--- src/rtl/alu_instr_sequencer.sv ---
// Control sequencer for a bus-based datapath: fetch (T0-T2), decode, execute, writeback.
// Ports: clock/clear, start/run handshake, ir; bus select, register enables, incPC,
// MDR_read, ALU_op, busy/done/illegal status. All outputs are registered Moore outputs.
module alu_instr_sequencer #(
   parameter int         REGW   = 4,
   parameter int         ALUW   = 4,
   parameter logic [4:0] OP_MUL = 5'h0F,
   parameter logic [4:0] OP_DIV = 5'h10,
   parameter logic [4:0] OP_NEG = 5'h11,
   parameter logic [4:0] OP_NOT = 5'h12,
   parameter int         MD_LAT = 4
) (
   input  logic            clock,
   input  logic            clear,
   input  logic            start,
   input  logic            run,
   input  logic [31:0]     ir,
   output logic [4:0]      BusDataSelect,
   output logic [REGW-1:0] GP_addr,
   output logic            e_PC,
   output logic            e_IR,
   output logic            e_Y,
   output logic            e_Z,
   output logic            e_HI,
   output logic            e_LO,
   output logic            e_MDR,
   output logic            e_MAR,
   output logic            e_GP,
   output logic            incPC,
   output logic            MDR_read,
   output logic [ALUW-1:0] ALU_op,
   output logic            busy,
   output logic            done,
   output logic            illegal
);

   // Bus source codes (HI/LO read-back codes 10000/10001 are not used by this sequencer).
   localparam logic [4:0] SEL_ZHI = 5'b10010;
   localparam logic [4:0] SEL_ZLO = 5'b10011;
   localparam logic [4:0] SEL_PC  = 5'b10100;
   localparam logic [4:0] SEL_MDR = 5'b10101;

   localparam int            CW       = (MD_LAT > 1) ? $clog2(MD_LAT) : 1;
   localparam logic [CW-1:0] CNT_LAST = CW'(MD_LAT - 1);

   typedef enum logic [3:0] {
      S_IDLE, S_T0, S_T1, S_T2, S_T3, S_T4, S_T4W,
      S_T5, S_T5M, S_T6, S_DONE, S_TRAP
   } state_t;

   state_t        state;
   logic [CW-1:0] cnt;

   // IR field decode
   logic [4:0]      opc;
   logic [REGW-1:0] ra, rb, rc;
   logic            is_rr, is_md, is_un;
   logic            unused_ir;

   assign opc       = ir[31:27];
   assign ra        = ir[23 +: REGW];
   assign rb        = ir[19 +: REGW];
   assign rc        = ir[15 +: REGW];
   assign is_rr     = (opc < OP_MUL);
   assign is_md     = (opc == OP_MUL) || (opc == OP_DIV);
   assign is_un     = (opc == OP_NEG) || (opc == OP_NOT);
   assign unused_ir = ^ir[14:0];

   // Each branch assigns the outputs belonging to the state being entered, so the
   // registered outputs always line up with the state register.
   always_ff @(posedge clock or posedge clear) begin
      if (clear) begin
         state         <= S_IDLE;
         cnt           <= '0;
         BusDataSelect <= '0;
         GP_addr       <= '0;
         e_PC  <= 1'b0; e_IR  <= 1'b0; e_Y   <= 1'b0; e_Z   <= 1'b0;
         e_HI  <= 1'b0; e_LO  <= 1'b0; e_MDR <= 1'b0; e_MAR <= 1'b0;
         e_GP  <= 1'b0;
         incPC    <= 1'b0;
         MDR_read <= 1'b0;
         ALU_op   <= '0;
         busy     <= 1'b0;
         done     <= 1'b0;
         illegal  <= 1'b0;
      end else begin
         // Enables are single-cycle pulses; ALU_op deliberately has no default (it holds).
         BusDataSelect <= '0;
         GP_addr       <= '0;
         e_PC  <= 1'b0; e_IR  <= 1'b0; e_Y   <= 1'b0; e_Z   <= 1'b0;
         e_HI  <= 1'b0; e_LO  <= 1'b0; e_MDR <= 1'b0; e_MAR <= 1'b0;
         e_GP  <= 1'b0;
         incPC    <= 1'b0;
         MDR_read <= 1'b0;
         busy     <= 1'b0;
         done     <= 1'b0;
         illegal  <= 1'b0;

         case (state)
            // start is honoured only in IDLE; after DONE/TRAP only run chains a fetch
            S_IDLE, S_DONE, S_TRAP: begin
               if ((state == S_IDLE) ? start : run) begin
                  state         <= S_T0;
                  busy          <= 1'b1;
                  BusDataSelect <= SEL_PC;
                  e_MAR         <= 1'b1;
                  incPC         <= 1'b1;
                  e_Z           <= 1'b1;
               end else begin
                  state <= S_IDLE;
               end
            end
            S_T0: begin
               state         <= S_T1;
               busy          <= 1'b1;
               BusDataSelect <= SEL_ZLO;
               e_PC          <= 1'b1;
               MDR_read      <= 1'b1;
               e_MDR         <= 1'b1;
            end
            S_T1: begin
               state         <= S_T2;
               busy          <= 1'b1;
               BusDataSelect <= SEL_MDR;
               e_IR          <= 1'b1;
            end
            S_T2: begin
               busy <= 1'b1;
               if (is_un) begin
                  // unary ops need no Y operand, so T3 is bypassed
                  state         <= S_T4;
                  BusDataSelect <= 5'(rb);
                  ALU_op        <= opc[ALUW-1:0];
               end else begin
                  // illegal opcodes still spend one quiet T3 cycle before trapping
                  state <= S_T3;
                  if (is_rr || is_md) begin
                     BusDataSelect <= 5'(rb);
                     e_Y           <= 1'b1;
                  end
               end
            end
            S_T3: begin
               if (is_rr) begin
                  state         <= S_T4;
                  busy          <= 1'b1;
                  BusDataSelect <= 5'(rc);
                  ALU_op        <= opc[ALUW-1:0];
                  e_Z           <= 1'b1;
               end else if (is_md) begin
                  state         <= S_T4W;
                  busy          <= 1'b1;
                  cnt           <= '0;
                  BusDataSelect <= 5'(rc);
                  ALU_op        <= opc[ALUW-1:0];
                  e_Z           <= (MD_LAT == 1);
               end else begin
                  state   <= S_TRAP;
                  done    <= 1'b1;
                  illegal <= 1'b1;
               end
            end
            S_T4: begin
               state         <= S_T5;
               busy          <= 1'b1;
               BusDataSelect <= SEL_ZLO;
               GP_addr       <= ra;
               e_GP          <= 1'b1;
            end
            S_T4W: begin
               busy <= 1'b1;
               if (cnt == CNT_LAST) begin
                  state         <= S_T5M;
                  BusDataSelect <= SEL_ZLO;
                  e_LO          <= 1'b1;
               end else begin
                  // operands stay on the bus; Z captures only on the final wait cycle
                  cnt           <= cnt + 1'b1;
                  BusDataSelect <= 5'(rc);
                  e_Z           <= (CW'(cnt + 1'b1) == CNT_LAST);
               end
            end
            S_T5M: begin
               state         <= S_T6;
               busy          <= 1'b1;
               BusDataSelect <= SEL_ZHI;
               e_HI          <= 1'b1;
            end
            S_T5, S_T6: begin
               state <= S_DONE;
               done  <= 1'b1;
            end
            default: state <= S_IDLE;
         endcase
      end
   end

endmodule

--- config.mk ---
export PLATFORM = asap7
export DESIGN_NAME = alu_instr_sequencer
export DESIGN_NICKNAME = d
export VERILOG_FILES = /design/src/rtl/alu_instr_sequencer.sv
export SDC_FILE = /design/constraint.sdc
export NUM_CORES = 1
export LEC_CHECK = 0
export BUFFER_PORTS_ARGS = -buffer_cell BUFx2_ASAP7_75t_R
export CAP_MARGIN = 5
export CORE_MARGIN = 2
export CORE_UTILIZATION = 45
export CORNER = BC
export CTS_BUF_LIST = BUFx8_ASAP7_75t_R BUFx16f_ASAP7_75t_R
export CTS_CLUSTER_DIAMETER = 25
export DETAILED_ROUTE_END_ITERATION = 6
export HOLD_SLACK_MARGIN = 3.0
export PLACE_DENSITY = 0.74
export SLEW_MARGIN = 5
export SYNTH_ARGS = -nofsm -noshare
export SYNTH_HDL_FRONTEND = slang
export SYNTH_SLANG_ARGS = --single-unit
--- constraint.sdc ---
# times in ps, capacitances in fF
create_clock -name clock -period 200 [get_ports clock]
set_input_delay 10 -clock clock [delete_from_list [all_inputs] [get_ports clock]]
set_output_delay 10 -clock clock [all_outputs]
set_load 5 [all_outputs]
==> results of run 1 <==
## flip-flops by register name (all words and copies together) (netlist names), 2 cells and up
name and flops:
GP_addr 4, ALU_op 4, state 4, cnt 2, BusDataSelect 5
## per-layer routing
metal  routed length [um]  GRT usage  up-vias
M7                      0          0        -
M4                     46     0.0196       33
M3                    220     0.0935      104
M2                    171     0.0948      914
M5                     34     0.0265        0
M6                      0          0        0
M1                      -          -      687
## repair_timing
action	in CTS	in global routing
endpoints found under the hold margin	24	0
endpoints found under the setup margin	0	0
setup buffers	0	0
hold buffers	23	0
## power groups by stage
stage | Sequential [mW] | Clock (mW) | Combinational [mW]
CTS | 0.371 | 0.221 | 0.675
global route | 0.376 | 0.228 | 0.701
floorplan | 0.350 | 0 | 0.547
detailed placement | 0.376 | 0 | 0.642
global placement | 0.375 | 0 | 0.640
finish | 0.372 | 0.217 | 0.668
## synth_stat cells, drive strengths merged
library cell   n
DFFASRHQN     30
INV           30
AND3          13
AND2          10
BUF           10
AO221          9
AO21           8
AND4           6
NOR2           6
OA21           6
OR2            4
OR3            4
AO32           2
NAND2          2
OR4            2
AO22           1
AOI21          1
AOI221         1
AOI22          1
OA211          1
OA22           1
OAI22          1
OR5            1
TIEHI          1
XOR2           1
## layout make-up
cell class	instances	area share
Sequential cell	30	0.367
Multi-Input combinational cell	81	0.278
Timing Repair Buffer	77	0.186
Tap cell	50	0.0470
Inverter	30	0.0428
Tie cell	30	0.0423
Clock buffer	6	0.0338
Clock inverter	2	0.00329
## through the flow
stage          setup WS (ps)  power, mW  area [um2]  cells  hold slack, ps
2_1_floorplan           27.8      0.897        23.6    181            9.33
3_3_place_gp            23.5       1.01        28.2    275            21.5
3_5_place_dp            22.6       1.02        28.2    275            21.6
4_1_cts                 9.69       1.27        31.0    306            3.71
5_1_grt                 3.32       1.31        31.0    306            3.86
6_report                7.61       1.26        31.0    306            3.29
## worst max-delay path by stage
stage | end | slack (ps) | depth (start not counted)
detailed placement | BusDataSelect[2]$_DFF_PP0_ | 23 | 3
CTS | BusDataSelect[2]$_DFF_PP0_ | 10 | 4
floorplan | ALU_op[0]$_DFFE_PP0P_ | 28 | 5
global placement | BusDataSelect[0]$_DFF_PP0_ | 24 | 4
global route | BusDataSelect[0]$_DFF_PP0_ | 3 | 5
finish | BusDataSelect[2]$_DFF_PP0_ | 8 | 4
## logic make-up (layout without fill, tap and decap cells)
family	after synthesis	count (layout)
compound gates	32	32
xor+xnor	1	1
other cells	1	30
flops	30	30
simple gates	48	48
buf+inv	40	115
## worst max-delay path, stage by stage (launching register included)
cell and delay (ps):
DFFASRHQNx1 64, AND4x1 52, AO21x1 24, AO221x2 24, BUFx2 13
==> results.cfg, run 1 <==
[die]
core_area_um2 = 47.0
die_w_um = 11.0
dieArea_um2 = 122
ios = 63
die_h_um = 11.0
num_rows = 25
start_util = 0.474

[layout]
final_cell_mix = BUFx2, DFFASRHQNx1, TIEHIx1, INVx1, AND3x1
multi_input_area_um2 = 8.63
n_antenna_cell = 0
fin_nets = 291
fill_cells = 270
drive_gt1_frac = 0.461
seqCellArea_um2 = 11.4
syn2layout_area_growth_pct = 39.2
final_common_cell = BUFx2
fin_util = 0.660

[synthesis]
synthDistinctLibCells = 33
synth_comb_area_leader = simple AND/OR/NAND/NOR gates
yosysTopAreaCell = DFFASRHQNx1
synth_area_leaders = DFFASRHQNx1, INVx1, AND3x1
synth_cells = 152
seq_area_frac_synth = 0.510
syn_area_um2 = 22.3
yosysWarnings = 1
syn_area_per_cell_um2 = 0.147
synth_compound_area_frac = 0.178
yosys.area_share.simple = 0.202
synth.ff_latch_count = 30
yosysTopAreaCellShare = 0.510
synthAdderAreaFrac = 0
synthXorXnorAreaFrac = 0.00719

[critical_path]
cp.required_ps = 222
critPathLaunchType = flop
crit_path_max_fanout = 11
endpoint_kind = flop
worstRegToRegCells = 4
r2r-end = BusDataSelect[2]$_DFF_PP0_
arrival_ps = 214
timing.rr.start = state[3]$_DFFE_PP0P_
critPathLaunch = state[3]$_DFFE_PP0P_
r2r_slack_ps = 8
criticalPathCategory = flop to flop

[power]
p_leak_nw = 15.2
p_int_mw = 0.777
clock_power_share = 0.173
switchingPower_mw = 0.480
peakVddDrop_v = 0.00806
p_per_area_nw_per_um2 = 40500
sequentialPowerShare = 0.295
combPwrFrac = 0.532
switching_share = 0.382

[placement]
hpwl_um = 375
gp_congestion = 0.512
port-buffer-count = 47

[clock_network]
clockRootBuffer = BUFx8
cts_buffer_depth = 2
clock-sinks = 30
cts_tree = built
cts_resized = 0
clkLatencyLatePin_ps = 35
htreeDepth = 2
clkTransAtPathRegs_ps = 10
cts-buffers-inserted = 5

[route]
drt-wirelength-per-cell_um = 1.54
drt_iter0_drc = 53
antenna_left = 0
drt_pass1_iterations = 4
vias_per_cell = 5.68
drt_wl_total_um = 472
drc = 0
dr_total_vias = 1738

[global_routing]
overflow = 0
grt_pass1_vias = 1619
grt_max_degree = 19
grt_usage = 0.0479
grt_first_pass_wirelength_um = 759

[timing]
fmax_ghz = 5.20
min_period_ps = 192
worst_pin_slew_ps = 83.1
tns_ps = 0
rsz0062_at_grt = false
finalClockSkew_ps = 1.62
setup_violations = 0
timing.final.crit_share = 0.962
maxSlewHeadroom = 0.740
hold_violations = 0
drv_slew = 0

[worst_hold_path]
hp-class = input port to asynchronous set/reset pin

[flow_run]
cap_violations = 0

[status]
outcome = completed
(Power assumes the default switching activity.)
==> run 2, diff against run 1 <==
CORE_UTILIZATION = 50   (was 45)
PLACE_DENSITY = 0.8   (was 0.74)
==> run 2 against run 1 <==
Against the previous run: via count increased by 0.86%; global-route usage increased by 0.63 points; highest routed layer unchanged; sequential power fell by 3%; critical path type unchanged.
==> results.cfg, run 2 (synthesized netlist as in run 1, its figures left out) <==
[power]
p_per_area_nw_per_um2 = 40900
p_int_mw = 0.786
combPwrFrac = 0.546
switchingPower_mw = 0.488
switching_share = 0.383
p_total_mw = 1.27
peakVddDrop_v = 0.00725
clock_power_share = 0.170
sequentialPowerShare = 0.284
p_leak_nw = 15.3

[clock_network]
cts_resized = 0
htreeDepth = 2
clkTransAtPathRegs_ps = 10
cts_tree = built
clockRootBuffer = BUFx8
clkLatencyLatePin_ps = 35
clock-sinks = 30
cts-buffers-inserted = 5
cts_buffer_depth = 2

[layout]
syn2layout_area_growth_pct = 39.7
seqCellArea_um2 = 11.4
fill_cells = 242
largest_register_ffs = 5
n_antenna_cell = 0
fin_nets = 293
regMostFlops = BusDataSelect
final_common_cell = BUFx2
multi_input_area_um2 = 8.63
drive_gt1_frac = 0.465
fin_util = 0.730
final_cell_mix = BUFx2, DFFASRHQNx1, TIEHIx1, INVx1, AND3x1

[status]
outcome = completed

[critical_path]
critPathLaunch = state[1]$_DFFE_PP0P_
critPathLaunchType = flop
cp.required_ps = 222
arrival_ps = 215
worstRegToRegCells = 5
r2r_slack_ps = 8
endpoint_kind = flop
r2r-end = BusDataSelect[1]$_DFF_PP0_
criticalPathCategory = flop to flop
crit_path_max_fanout = 9
timing.rr.start = state[1]$_DFFE_PP0P_

[worst_hold_path]
min_to = incPC$_DFF_PP0_
min_from = run
hp-class = input port to flop
whs_path_depth = 3

[route]
antenna_left = 0
drt-wirelength-per-cell_um = 1.61
drt_wl_total_um = 494
drt_iter0_drc = 54
vias_per_cell = 5.73
drt_pass1_iterations = 4
drc = 0
dr_total_vias = 1753

[timing]
maxSlewHeadroom = 0.791
worst_pin_slew_ps = 66.8
fin_ws_ps = 7.81
fmax_ghz = 5.20
setup_violations = 0
whs_ps = 4.37
rsz0062_at_grt = false
timing.final.crit_share = 0.961
drv_slew = 0
tns_ps = 0
finalClockSkew_ps = 1.57
min_period_ps = 192
hold_violations = 0

[placement]
gp_congestion = 0.520
port-buffer-count = 47
place_ws_ps = 18.4
hpwl_um = 375

[die]
core_area_um2 = 42.7
num_rows = 24
die_h_um = 10.7
die_w_um = 10.7
ios = 63
dieArea_um2 = 114
start_util = 0.522

[global_routing]
grt_pass1_vias = 1623
grt_first_pass_wirelength_um = 774
grt_max_degree = 31
overflow = 0
grt_usage = 0.0542

[flow_run]
cap_violations = 0
[run 2: cell types whose count changed in the layout (fill, tap and decap cells not counted)]
cell / change
BUFx3: +2
[run 2: worst max-delay path by stage]
stage,endpoint,slack [ps],cells after the start
after floorplan,ALU_op[0]$_DFFE_PP0P_,28,5
after global placement,BusDataSelect[0]$_DFF_PP0_,20,4
after detailed placement,BusDataSelect[1]$_DFF_PP0_,18,4
after CTS,BusDataSelect[1]$_DFF_PP0_,4,5
after global routing,BusDataSelect[1]$_DFF_PP0_,2,5
final,BusDataSelect[1]$_DFF_PP0_,8,5
[run 2: worst max-delay path: stages (launching register included)]
cell	delay [ps]
DFFASRHQNx1	64
INVx1	17
AND4x2	37
OA21x2	22
AO221x2	24
BUFx2	13
[run 2: timing repair]
item,in CTS,in global routing
hold endpoints to repair,42,0
setup buffers,0,2
hold buffers,23,0
endpoints found under the setup margin,0,2
[run 2: per-stage QoR]
| step | instance area, um2 | cells |
|---|---|---|
| after global placement | 28.1 | 273 |
| after CTS | 30.9 | 304 |
| after floorplan | 23.6 | 181 |
| after detailed placement | 28.1 | 273 |
| after global routing | 31.1 | 306 |
| final | 31.1 | 306 |
[run 2: layout make-up]
class,count,area share
Sequential cell,30,0.365
Clock inverter,2,0.00328
Tap cell,48,0.0449
Inverter,30,0.0426
Timing Repair Buffer,79,0.191
Multi-Input combinational cell,81,0.277
Clock buffer,6,0.0337
Tie cell,30,0.0421
[run 2: power by group through the flow]
stage               combinational, mW  sequential [mW]  clock (mW)
detailed placement              0.640            0.376           0
global placement                0.634            0.374           0
CTS                             0.673            0.372       0.220
global route                    0.724            0.367       0.228
finish                          0.695            0.362       0.216
floorplan                       0.547            0.350           0
[run 2: layer usage]
layer / routed length (um) / GRT usage / vias to the layer above
M1: - / - / 691
M2: 172 / 0.104 / 927
M3: 243 / 0.112 / 105
M4: 52 / 0.0272 / 30
M5: 26 / 0.0199 / 0
M6: 0 / 0 / 0
M7: 0 / 0 / -
==> run 3, diff against run 2 <==
HOLD_SLACK_MARGIN = not set   (was 3.0)
REMOVE_ABC_BUFFERS = 1   (was not set)
==> run 3 against run 2 <==
Against the previous run: clock power about the same; cell count fell by 0.65%; critical path depth is 1 lower; highest routed layer unchanged; via count is 2.0% higher; critical endpoint is now BusDataSelect[2]$_DFF_PP0_; global-route usage rose by 0.072 points.
==> results.cfg, run 3 (synthesized netlist as in run 1, its figures left out) <==
[route]
drc = 0
drt_iter0_drc = 68
drt_pass1_iterations = 4
drt_wl_total_um = 499
dr_total_vias = 1788
antenna_left = 0
drt-wirelength-per-cell_um = 1.64
vias_per_cell = 5.88

[placement]
hpwl_um = 377
place_ws_ps = 23.8
gp_congestion = 0.510
port-buffer-count = 47
placedCellCount = 274
placed_cell_area_um2 = 28.2

[layout]
n_antenna_cell = 0
stdcell_count = 304
multi_input_area_um2 = 8.63
seqCellArea_um2 = 11.4
fin_nets = 291
regMostFlops = BusDataSelect
final_common_cell = BUFx2
fin_util = 0.724
drive_gt1_frac = 0.461
fin_area_um2 = 30.9
final_cell_mix = BUFx2, DFFASRHQNx1, TIEHIx1, INVx1, AND3x1
largest_register_ffs = 5
syn2layout_area_growth_pct = 38.7
fill_cells = 239

[global_routing]
overflow = 0
grt_pass1_vias = 1672
grt_max_degree = 18
grt_usage = 0.0549
grt_first_pass_wirelength_um = 792

[power]
switchingPower_mw = 0.485
p_total_mw = 1.26
switching_share = 0.385
combPwrFrac = 0.530
p_leak_nw = 15.1
sequentialPowerShare = 0.298
clock_power_share = 0.172
p_int_mw = 0.776
peakVddDrop_v = 0.00675
p_per_area_nw_per_um2 = 40800

[critical_path]
critPathLaunchType = flop
cp.required_ps = 222
endpoint_kind = flop
criticalPathCategory = flop to flop
crit_path_max_fanout = 11
arrival_ps = 215
worstRegToRegCells = 4

[die]
die_h_um = 10.7
core_area_um2 = 42.7
num_rows = 24
die_w_um = 10.7
dieArea_um2 = 114
ios = 63
start_util = 0.522

[worst_hold_path]
whs_path_depth = 3
hp-class = input port to flop

[clock_network]
cts_resized = 0
cts_setup_buffers = 0
clock-sinks = 30
clockRootBuffer = BUFx8
cts-buffers-inserted = 5
htreeDepth = 2
cts_tree = built
clkLatencyLatePin_ps = 35
cts_buffer_depth = 2
cts_hold_buf = 22
clkTransAtPathRegs_ps = 10

[timing]
min_period_ps = 193
finalClockSkew_ps = 1.73
hold_violations = 0
tns_ps = 0
fin_ws_ps = 6.63
rsz0062_at_grt = false
drv_slew = 0
timing.final.crit_share = 0.967
setup_violations = 0
fmax_ghz = 5.17
maxSlewHeadroom = 0.717
whs_ps = 1.09
worst_pin_slew_ps = 90.5

[status]
outcome = completed

[flow_run]
cap_violations = 0
-- run 3: cell types whose count changed in the layout (fill, tap and decap cells not counted), sizes merged --
cell and delta:
BUF -2
-- run 3: worst paths after layout --
check | start | to | slack (ps)
max | state[3]$_DFFE_PP0P_ | BusDataSelect[2]$_DFF_PP0_ | 7
min | ir[18] | BusDataSelect[3]$_DFF_PP0_ | 1
max reg2reg | state[3]$_DFFE_PP0P_ | BusDataSelect[2]$_DFF_PP0_ | 7
min reg2reg | cnt[1]$_DFFE_PP0P_ | cnt[1]$_DFFE_PP0P_ | 49
max in group asynchronous | clear | BusDataSelect[1]$_DFF_PP0_ | 137
min in group asynchronous | clear | BusDataSelect[2]$_DFF_PP0_ | 6
-- run 3: area by class of cell --
type / instances / share of cell area
clock buffers: 6 / 0.0339
clock inverters: 2 / 0.00330
inverters: 30 / 0.0429
multi-input cells: 81 / 0.279
flip-flops and latches: 30 / 0.368
well taps: 48 / 0.0453
tie cells: 30 / 0.0424
repair buffers: 77 / 0.185
-- run 3: critical path, cell delays in order (launching register included) --
cell,delay (ps)
DFFASRHQNx1,65
AND4x1,52
AO21x1,24
AO221x2,24
BUFx2,13
-- run 3: power by group through the flow --
stage                     clock network (mW)  registers [mW]  logic [mW]
after floorplan                            0           0.385       0.469
after global placement                     0           0.378       0.635
after detailed placement                   0           0.379       0.639
after CTS                              0.219           0.375       0.672
after global routing                   0.227           0.380       0.696
final                                  0.217           0.376       0.669
-- run 3: routing by layer --
metal	wire, um	GRT usage	up-vias
M5	32	0.0258	0
M7	0	0	-
M6	0	0	0
M4	51	0.0258	32
M1	-	-	687
M2	170	0.111	951
M3	245	0.107	118
